===== config.mk =====
export PLATFORM = asap7
export DESIGN_NAME = axi_m_rd_sched
export DESIGN_NICKNAME = d
export VERILOG_FILES = /design/src/rtl/axi_m_rd_sched.sv
export SDC_FILE = /design/constraint.sdc
export NUM_CORES = 1
export LEC_CHECK = 0
export BUFFER_PORTS_ARGS = -buffer_cell BUFx2_ASAP7_75t_R
export CAP_MARGIN = 20
export CORE_MARGIN = 1.2
export CORE_UTILIZATION = 45
export CORNER = TC
export CTS_CLUSTER_DIAMETER = 40
export DETAILED_ROUTE_END_ITERATION = 7
export PLACE_DENSITY = 0.8
export SETUP_SLACK_MARGIN = 2.0
export SYNTH_ARGS = -nofsm -noshare
export SYNTH_HDL_FRONTEND = slang
export SYNTH_SLANG_ARGS = --single-unit

===== constraint.sdc =====
# times in ps, capacitances in fF
create_clock -name clk -period 470 [get_ports clk]
set_input_delay 47 -clock clk [delete_from_list [all_inputs] [get_ports clk]]
set_output_delay 47 -clock clk [all_outputs]
set_load 5 [all_outputs]

===== src/rtl/axi_m_rd_sched.sv =====
// Round-robin scheduler that feeds read descriptors from several requesters
// into a single AXI4 read engine and routes the completion back to the owner.
module axi_m_rd_sched #(
    parameter int C_NUM_REQ = 4,
    parameter int C_ADDR_W  = 64,
    parameter int C_SIZE_W  = 32,
    parameter int C_ID_W    = $clog2(C_NUM_REQ)
) (
    input  logic                            clk,
    input  logic                            rst_n,
    input  logic [C_NUM_REQ-1:0]            req_valid_i,
    output logic [C_NUM_REQ-1:0]            req_ready_o,
    input  logic [C_NUM_REQ*C_ADDR_W-1:0]   req_offset_i,
    input  logic [C_NUM_REQ*C_SIZE_W-1:0]   req_size_i,
    output logic [C_NUM_REQ-1:0]            req_done_o,
    output logic                            eng_start_o,
    output logic [C_ADDR_W-1:0]             eng_offset_o,
    output logic [C_SIZE_W-1:0]             eng_size_o,
    input  logic                            eng_done_i,
    output logic [C_ID_W-1:0]               job_id_o,
    output logic                            busy_o,
    output logic [31:0]                     jobs_done_o
);

    typedef enum logic [1:0] {
        S_IDLE  = 2'd0,
        S_START = 2'd1,
        S_BUSY  = 2'd2,
        S_DONE  = 2'd3
    } state_t;

    state_t                 state_q, state_d;
    logic [C_ID_W-1:0]      ptr_q, ptr_d;
    logic [C_ID_W-1:0]      job_id_q, job_id_d;
    logic [C_ADDR_W-1:0]    offset_q, offset_d;
    logic [C_SIZE_W-1:0]    size_q, size_d;
    logic [31:0]            jobs_done_q, jobs_done_d;
    logic                   start_q, start_d;
    logic                   busy_q, busy_d;
    logic [C_NUM_REQ-1:0]   done_q, done_d;

    logic                   found_s;
    logic                   accept_s;
    logic [C_ID_W-1:0]      winner_s;
    logic [C_NUM_REQ-1:0]   grant_s;
    logic [C_ADDR_W-1:0]    win_offset_s;
    logic [C_SIZE_W-1:0]    win_size_s;

    // (base + k) mod C_NUM_REQ for k < C_NUM_REQ; works for any requester count.
    function automatic logic [C_ID_W-1:0] rr_idx(input logic [C_ID_W-1:0] base, input int k);
        int sum;
        sum = 32'(base) + k;
        if (sum >= C_NUM_REQ) begin
            sum = sum - C_NUM_REQ;
        end else begin
            sum = sum;
        end
        return C_ID_W'(sum);
    endfunction

    function automatic logic [C_NUM_REQ-1:0] one_hot(input logic [C_ID_W-1:0] idx);
        return {{(C_NUM_REQ-1){1'b0}}, 1'b1} << idx;
    endfunction

    // Round-robin arbitration: first valid requester at or after ptr_q.
    always_comb begin
        found_s  = 1'b0;
        winner_s = '0;
        for (int k = 0; k < C_NUM_REQ; k++) begin
            if (!found_s && req_valid_i[rr_idx(ptr_q, k)]) begin
                found_s  = 1'b1;
                winner_s = rr_idx(ptr_q, k);
            end else begin
                found_s  = found_s;
            end
        end
    end

    assign accept_s     = rst_n && (state_q == S_IDLE) && found_s;
    assign grant_s      = accept_s ? one_hot(winner_s) : '0;
    assign win_offset_s = req_offset_i[winner_s*C_ADDR_W +: C_ADDR_W];
    assign win_size_s   = req_size_i[winner_s*C_SIZE_W +: C_SIZE_W];

    // Job sequencing and next values for every registered output.
    always_comb begin
        state_d     = state_q;
        ptr_d       = ptr_q;
        job_id_d    = job_id_q;
        offset_d    = offset_q;
        size_d      = size_q;
        jobs_done_d = jobs_done_q;
        case (state_q)
            S_IDLE: begin
                if (accept_s) begin
                    job_id_d = winner_s;
                    offset_d = win_offset_s;
                    size_d   = win_size_s;
                    ptr_d    = rr_idx(winner_s, 1);
                    // Zero-length jobs complete locally and never start the engine.
                    if (win_size_s != {C_SIZE_W{1'b0}}) begin
                        state_d = S_START;
                    end else begin
                        state_d = S_DONE;
                    end
                end else begin
                    state_d = S_IDLE;
                end
            end
            S_START: state_d = S_BUSY;
            S_BUSY: begin
                if (eng_done_i) begin
                    state_d = S_DONE;
                end else begin
                    state_d = S_BUSY;
                end
            end
            S_DONE: begin
                state_d     = S_IDLE;
                jobs_done_d = jobs_done_q + 32'd1;
            end
            default: state_d = S_IDLE;
        endcase

        start_d = (state_d == S_START);
        busy_d  = (state_d != S_IDLE);
        if (state_d == S_DONE) begin
            done_d = one_hot(job_id_d);
        end else begin
            done_d = '0;
        end
    end

    // State and output registers; the engine shares this reset.
    always_ff @(posedge clk) begin
        if (!rst_n) begin
            state_q     <= S_IDLE;
            ptr_q       <= '0;
            job_id_q    <= '0;
            offset_q    <= '0;
            size_q      <= '0;
            jobs_done_q <= 32'd0;
            start_q     <= 1'b0;
            busy_q      <= 1'b0;
            done_q      <= '0;
        end else begin
            state_q     <= state_d;
            ptr_q       <= ptr_d;
            job_id_q    <= job_id_d;
            offset_q    <= offset_d;
            size_q      <= size_d;
            jobs_done_q <= jobs_done_d;
            start_q     <= start_d;
            busy_q      <= busy_d;
            done_q      <= done_d;
        end
    end

    assign req_ready_o  = grant_s;
    assign req_done_o   = done_q;
    assign eng_start_o  = start_q;
    assign eng_offset_o = offset_q;
    assign eng_size_o   = size_q;
    assign job_id_o     = job_id_q;
    assign busy_o       = busy_q;
    assign jobs_done_o  = jobs_done_q;

endmodule

**Yosys cells after proc, flatten, opt, wreduce, memory -nomap -nowiden**

Cells that the tools add are included.

- Register bits after elaboration: 140
- Output and inout port bits: 140
- Bits in latches: 0
- Input port bits: 391
- Logic and storage cells: 78
- Memory bits (writable): 0
- ROM bits: 0
- Memories kept: 0

- Shift operators: 4
- Reduce and logical (&&, ||, !) cells: 13
- Equality and inequality tests: 5
- Div/mod/pow operators: 0
- $add $sub $neg: 10
- Multiply operators: 0
- Muxes and demuxes: 28
- Bitwise logic cells: 0
- Order comparisons: 9

Operators by type and width:

| operator | count |
|---|---|
| 256-bit by 9-bit variable part select with 64-bit output | 1 |
| 128-bit by 8-bit variable part select with 32-bit output | 1 |
| 32-bit by 1-bit adder with 32-bit output, second input constant | 1 |
| 32-bit nonzero test | 1 |
| 2-bit 2-to-1 mux | 13 |
| 3-bit greater-or-equal comparator, second input constant | 4 |
| 2-bit by 3-bit less-than comparator with 1-bit output, second input constant | 4 |
| 2-bit by 1-bit subtractor with 2-bit output, second input constant | 5 |
| 1-bit 2-to-1 mux | 9 |
| 1-bit binary-select mux with 2-bit select | 4 |
| 2-bit one-hot mux with 4 select lines | 1 |
| 1-bit by 2-bit << shifter with 4-bit output, first input constant | 2 |
| 2-bit by 1-bit adder with 3-bit output, second input constant | 2 |
| 2-bit by 2-bit adder with 3-bit output, second input constant | 2 |
| 2-bit equality test, second input constant | 3 |
| 1-bit logical AND | 5 |
| 2-bit by 1-bit equality test with 1-bit output, second input constant | 2 |
| 4-bit 2-to-1 mux | 1 |
| 2-bit AND reduction | 2 |
| 2-bit by 3-bit greater-or-equal comparator with 1-bit output, second input constant | 1 |
| 1-bit logical NOT | 3 |
| 2-bit logical NOT | 1 |
| 2-bit nonzero test | 1 |

**Longest topological paths before layout**

Gate-level depths: netlist (run 1).

- Word-level depth: 21
- Depth in mapped cells: 11

**Worst setup path after synthesis (run 1)**

Ideal clock, no wire load.

- Path kind: reg-to-reg
- Start: reg state_q[1]
- End: reg jobs_done_q[28] (netlist: jobs_done_o[28])
- Setup time: 20.2 ps
- Path buffers: 2
- Cell stages (with the launch flop): 11
- Setup slack: 9.8 ps
- Arrival time: 440.1 ps
- Cell sequence: DFFHQNx1 OR5x1 OR5x1 BUFx3 OR5x1 OR4x1 BUFx3 OR3x1 OR3x1 NAND2x1 AND3x2

- Word-level cells in the longest chain between the ends: 1

Ends and longest elaborated chain:

| what | RTL line | source |
|---|---|---|
| from (decl) | 32 | `state_t state_q, state_d;` |
| from (signal assigned) | 146 | `state_q <= state_d;` |
| 2-bit equality test | 92 | `case (state_q)` |
| to (signal assigned) | 151 | `jobs_done_q <= jobs_done_d;` |
| to (decl) | 37 | `logic [31:0] jobs_done_q, jobs_done_d;` |

No other way between the ends.
A chain may end at the register's enable or synchronous reset.

**Worst setup path in the final report (run 1)**

- Start: reg ptr_q[1]
- End: out req_ready_o[1]

- Word-level cells in the longest chain between the ends: 16

Ends and longest elaborated chain:

| what | RTL line | source |
|---|---|---|
| from (decl) | 33 | `logic [C_ID_W-1:0] ptr_q, ptr_d;` |
| from (signal assigned) | 147 | `ptr_q <= ptr_d;` |
| parallel branches: the longest is 15 deep, another holds 2-bit by 1-bit adder with 3-bit output | - |  |
| 4-bit 2-to-1 mux (*) | 80 | `assign grant_s = accept_s ? one_hot(winner_s) : '0;` |
| to (decl) | 12 | `output logic [C_NUM_REQ-1:0] req_ready_o,` |

Mark *: on every way between the ends. The select of a mux whose other input is x is not followed.

==> flow_summary.ini, run 1 <==
[cells_and_area]
syn_to_final_growth_pct = 30.3
fin_cells = 1906
stdcell_area_um2 = 193
nets = 2152
num_antenna_cells = 0
nFillCells = 1773
drive_gt1_share_pct = 57.6

[die]
ios = 531
core_um2 = 322
die_w_um = 20.5
start_util_pct = 45.9
fp-row-count = 66
dieArea_um2 = 422
die_h_um = 20.5

[worst_setup_path]
cp.required_ps = 423
critical_path_class = reg2out
cp_slowest_cell = DFFHQNx1
cp_data_arrival_time_ps = 402
r2r_cells = 8
crit_path_max_fanout = 33
crit_path_start_kind = flop
setup.worst_path.end_class = primary output
r2r_slack_ps = 47
path_cells = INVx1 -> OA211x2 -> BUFx3 -> OA21x2 -> BUFx4f -> AND3x1 -> BUFx2
r2r_start = state_q[1]
max_stage_delay_ps = 62
r2r_end = jobs_done_o[28]

[drt]
via_per_inst = 7.23
dr_total_vias = 13800
routedWlPerCell_um = 2.33
drt_first_pass_iters = 4
drc = 0
drtAntennaViolNets = 0
wl_um = 4440
drt-initial-drc-count = 324

[synthesis]
synth.top_cell.area_share_pct = 27.6
syn_avg_cell_area_um2 = 0.114
synthCells = 1301
synth-seq-cells = 140
synthDistinctLibCells = 29
netlist_area_um2 = 148
yosysWarnings = 1
ys_seq_area_share_pct = 27.6
synthFlopType = DFFHQNx1
async_flop_share_pct = 0
synth_most_common_cell = AND2x2
syn_nets = 1692
netlist.top_cell.by_area = DFFHQNx1
yosys-top-cells-area = DFFHQNx1, AND2x2, AND3x1
synth_commonest_cells = AND2x2, INVx1, AND3x1

[timing]
hold_viol = 0
period_share_pct = 95.6
slew_headroom_pct = 26.5
finalSetupViolations = 0
skew_ps = 7.08
min_period_ps = 449
worst_slew_pin_slew_ps = 235
rsz0062_at_grt = false
drv_slew = 0
fmax_ghz = 2.23
tns_ps = 0

[clock_tree]
numCtsBuffers = 17
htree_levels = 4
path_clk_slew_ps = 18
cts_tree = built
cts_root_buffer = BUFx4
clock_path_buffers = 2
cts.hold.buffers_added = 0
clk_latency_ps = 86
clock-sinks = 140

[run]
max_cap_violations = 0

[global_route]
grt_max_degree = 132
grt_remaining_overflow = 0
track_usage_pct = 12.1
first_global_vias = 13000
grt_pass1_wl_um = 6670

[power]
leakage_nw = 176
ir_drop_v = 0.00325
powerDensity_nw_per_um2 = 8780

[placed_design]
dpl_cell_area_um2 = 185
placed_cells = 1872
gp_congestion = 0.611
io_buffers = 530
hpwl_um = 3440

[min_path]
worstHoldStart = req_size_i[27]
holdPathStages = 4
hold_path.class = in2reg
min_to = eng_size_o[27]

[run_status]
status = completed
area by class of cell:
class,count,area (um2),share of cell area [%]
flip-flops and latches,140,40.8,21.2
clock buffers,19,4.24,2.20
repair buffers,558,41.9,21.7
multi-input cells,898,92.3,47.8
well taps,132,3.85,2.00
clock inverters,13,3.37,1.75
inverters,146,6.39,3.31
where the power goes:
group | total [mW] | internal, mW | switching [mW]
combinational | 0.822 | 0.387 | 0.435
sequential | 0.481 | 0.462 | 0.0198
clock | 0.391 | 0.212 | 0.179
metrics by stage:
| stage | setup slack (ps) | utilization, % | power (mW) | hold WS (ps) |
|---|---|---|---|---|
| CTS | 14.4 | 59.8 | 1.70 | 4.03 |
| floorplan | 9.76 | - | 1.14 | 60.1 |
| detailed placement | 47.2 | 57.4 | 1.31 | 62.4 |
| global route | 5.23 | 59.8 | 1.74 | 2.51 |
| finish | 20.6 | 59.8 | 1.69 | 7.85 |
| global placement | 54.4 | 57.4 | 1.31 | 62.0 |
what timing repair did:
item / 4_1_cts / 5_1_grt
setup buffers: 1 / 1
gates resized for setup: 0 / 2
setup endpoints to repair: 2 / 2
how the worst max path moves through the flow:
stage	startpoint	endpoint	slack (ps)
final	ptr_q[1]	req_ready_o[1]	21
after global routing	ptr_q[0]	req_ready_o[1]	5
after CTS	ptr_q[0]	req_ready_o[1]	14
after detailed placement	state_q[1]	jobs_done_o[28]	47
after global placement	state_q[1]	jobs_done_o[28]	54
after floorplan	state_q[1]	jobs_done_o[28]	10
cell families (layout without fill, tap and decap cells):
family	count (synthesis)	count (layout)	synth area share, %
simple gates	523	523	31.2
compound gates	370	370	30.6
buf+inv	263	736	10.1
flops	140	140	27.6
xor+xnor	5	5	0.552
layer usage:
| metal | GRT usage (%) | routed length (um) | share of wire (%) |
|---|---|---|---|
| M7 | 0 | 0 | 0 |
| M6 | 0 | 0 | 0 |
| M5 | 6.93 | 407 | 9.2 |
| M4 | 6.03 | 608 | 14 |
| M3 | 21.5 | 1900 | 43 |
| M2 | 25.4 | 1520 | 34 |
flip-flops by register name, indices dropped and copies added, names as in the netlist:
signal        count
req_done_o        4
ptr_q             2
eng_offset_o     64
eng_start_o       1
job_id_o          2
state_q           2
jobs_done_o      32
eng_size_o       32
busy_o            1
cell usage in the layout, fill, tap and decap left out, drive strengths merged, types with 9 or more instances in the layout:
master   count
AO211       52
NAND2       32
DFFHQN     140
AO21       139
OAI21       11
OA211       67
AND2       202
OR2         34
INV        150
OA21        69
AOI211       9
AND3       145
AND4         9
BUF        577
CKINVDC      9
AOI22       13
OR3         91
worst max-delay path: cells and delay by family, from the launching register on:
kind	cells	cell delay, ps
buffers and inverters	4	117
flip-flops	1	62
AO/OA/AOI/OAI	2	87
AND/OR/NAND/NOR	1	33
(Power assumes the default switching activity.)
==> inputs of run 2 (changes only) <==
--- a/config.mk
+++ b/config.mk
@@ -8,11 +8,11 @@
 export BUFFER_PORTS_ARGS = -buffer_cell BUFx2_ASAP7_75t_R
 export CAP_MARGIN = 20
 export CORE_MARGIN = 1.2
-export CORE_UTILIZATION = 45
+export CORE_UTILIZATION = 40
 export CORNER = TC
 export CTS_CLUSTER_DIAMETER = 40
 export DETAILED_ROUTE_END_ITERATION = 7
-export PLACE_DENSITY = 0.8
+export PLACE_DENSITY = 0.72
 export SETUP_SLACK_MARGIN = 2.0
 export SYNTH_ARGS = -nofsm -noshare
 export SYNTH_HDL_FRONTEND = slang
==> run 2 against run 1 <==
Net effect: cell count is 1.2% higher; sequential power barely moved; flip-flop and latch count unchanged; global-route usage decreased by 0.30 points; die area rose by 11%; critical endpoint is now state_q[1]; critical path type is now reg2reg; register-to-register slack worse by 30 ps; hold slack worse by 0.51 ps; utilization decreased by 6.4 points.
==> flow_summary.ini, run 2 (synthesis results as in run 1) <==
[run_status]
status = completed

[timing]
worst_slew_pin_slew_ps = 237
fmax_ghz = 2.21
drv_slew = 0
skew_ps = 6.04
min_period_ps = 453
slew_headroom_pct = 25.9
hold_viol = 0
period_share_pct = 96.3
rsz0062_at_grt = false
tns_ps = 0
setup_slack_ps = 17.2
finalSetupViolations = 0

[worst_setup_path]
crit_path_start_kind = flop
cp_data_arrival_time_ps = 526
r2r_cells = 10
crit_path_max_fanout = 76
cpLargestDelayFamily = compound AO/OA/AOI/OAI gates
path_cells = NAND2x1 -> OA211x2 -> OAI21x1 -> BUFx3 -> BUFx10 -> AO211x2 -> AOI22x1 -> AND4x1 -> AND5x1 -> AO21x1
cp_num_buf_inv = 2
critical_path_class = reg2reg
max_stage_delay_ps = 70
cp.required_ps = 543
setup.worst_path.end_class = flop
cp_slowest_cell = DFFHQNx1
critical_path_depth = 10

[cells_and_area]
syn_to_final_growth_pct = 30.7
nFillCells = 2004
fin_util_pct = 53.4
num_antenna_cells = 0
drive_gt1_share_pct = 57.9
layout_commonest_cell = BUFx2
multi_input_area_um2 = 92.3
nets = 2166
largest_register_ffs = 64
final_cell_mix = BUFx2, AND2x2, INVx1
regArea_um2 = 40.8
fin_cells = 1928

[power]
p_comb_share_pct = 50.0
intPower_mw = 1.04
power.share.switching_pct = 38.1
power_mw = 1.68
powerDensity_nw_per_um2 = 8700
leakage_nw = 177
p_sw_mw = 0.642
seq_power_share_pct = 28.6
p_clk_share_pct = 21.4
ir_drop_v = 0.00273

[drt]
m3_length_um = 2100
wl_um = 4780
m4_length_um = 689
drt_first_pass_iters = 4
drc = 0
routedWlPerCell_um = 2.48
drt-initial-drc-count = 360
wl_m2_um = 1590
via_per_inst = 7.27
dr_total_vias = 14000
drtAntennaViolNets = 0

[placed_design]
gp_congestion = 0.614
hpwl_um = 3680
post-place-ws_ps = 36.7
io_buffers = 530
placed_cells = 1882

[min_path]
holdPathStages = 4
hold_path.class = in2reg

[clock_tree]
clock-sinks = 140
clock_path_buffers = 2
path_clk_slew_ps = 17
clk_latency_ps = 87
htree_levels = 4
cts_root_buffer = BUFx4
cts_tree = built
numCtsBuffers = 17

[global_route]
grt_max_degree = 132
first_global_vias = 13100
grt_remaining_overflow = 0
track_usage_pct = 11.8
grt_pass1_wl_um = 6960

[die]
fp-row-count = 70
core_um2 = 362
die_w_um = 21.6
ios = 531
die_h_um = 21.6
dieArea_um2 = 468
start_util_pct = 40.9

[run]
max_cap_violations = 0
-- run 2: routing by layer --
| layer | vias to the layer above | share of wire [%] | GRT usage, % |
|---|---|---|---|
| M2 | 7190 | 33 | 24.4 |
| M7 | - | 0 | 0 |
| M1 | 5401 | - | - |
| M4 | 347 | 14 | 5.99 |
| M6 | 0 | 0 | 0 |
| M5 | 0 | 8.5 | 5.86 |
| M3 | 1087 | 44 | 21.9 |
-- run 2: timing repair --
action                                  CTS  global route
endpoints found under the setup margin    2             4
setup buffers                             0            12
resized for setup                         5             5
cloned                                    0             1
hold buffers                              1             1
pin swaps                                 1             2
endpoints found under the hold margin     1             1
-- run 2: worst paths after layout --
path | startpoint | to | slack, ps
setup / recovery | ptr_q[0] | state_q[1] | 17
hold / removal | req_size_i[27] | eng_size_o[27] | 7
setup reg to reg | ptr_q[0] | state_q[1] | 17
hold reg to reg | eng_size_o[27] | eng_size_o[27] | 63
-- run 2: area by class of cell --
type | count | area share [%]
Sequential cell | 140 | 21.1
Clock buffer | 18 | 1.85
Timing Repair Buffer | 572 | 22.5
Inverter | 146 | 3.30
Tap cell | 140 | 2.11
Multi-Input combinational cell | 898 | 47.7
Clock inverter | 14 | 1.50
-- run 2: through the flow --
| step | hold WS, ps | area (um2) |
|---|---|---|
| after floorplan | 60.1 | 148 |
| after global placement | 62.1 | 186 |
| after detailed placement | 62.7 | 186 |
| after CTS | 0.788 | 192 |
| after global routing | 1.09 | 194 |
| final | 7.34 | 194 |
-- run 2: worst reg2reg max path, stage delays in order (launching register included) --
cell,delay [ps]
DFFHQNx1,70
NAND2x1,23
OA211x2,56
OAI21x1,26
BUFx3,26
BUFx10,30
AO211x2,79
AOI22x1,16
AND4x1,47
AND5x1,47
AO21x1,19
-- run 2: power by group through the flow --
stage / combinational (mW) / sequential [mW] / clock (mW)
final: 0.841 / 0.481 / 0.361
after global routing: 0.875 / 0.483 / 0.377
after CTS: 0.830 / 0.481 / 0.365
after detailed placement: 0.827 / 0.494 / 0
after global placement: 0.823 / 0.494 / 0
after floorplan: 0.647 / 0.493 / 0
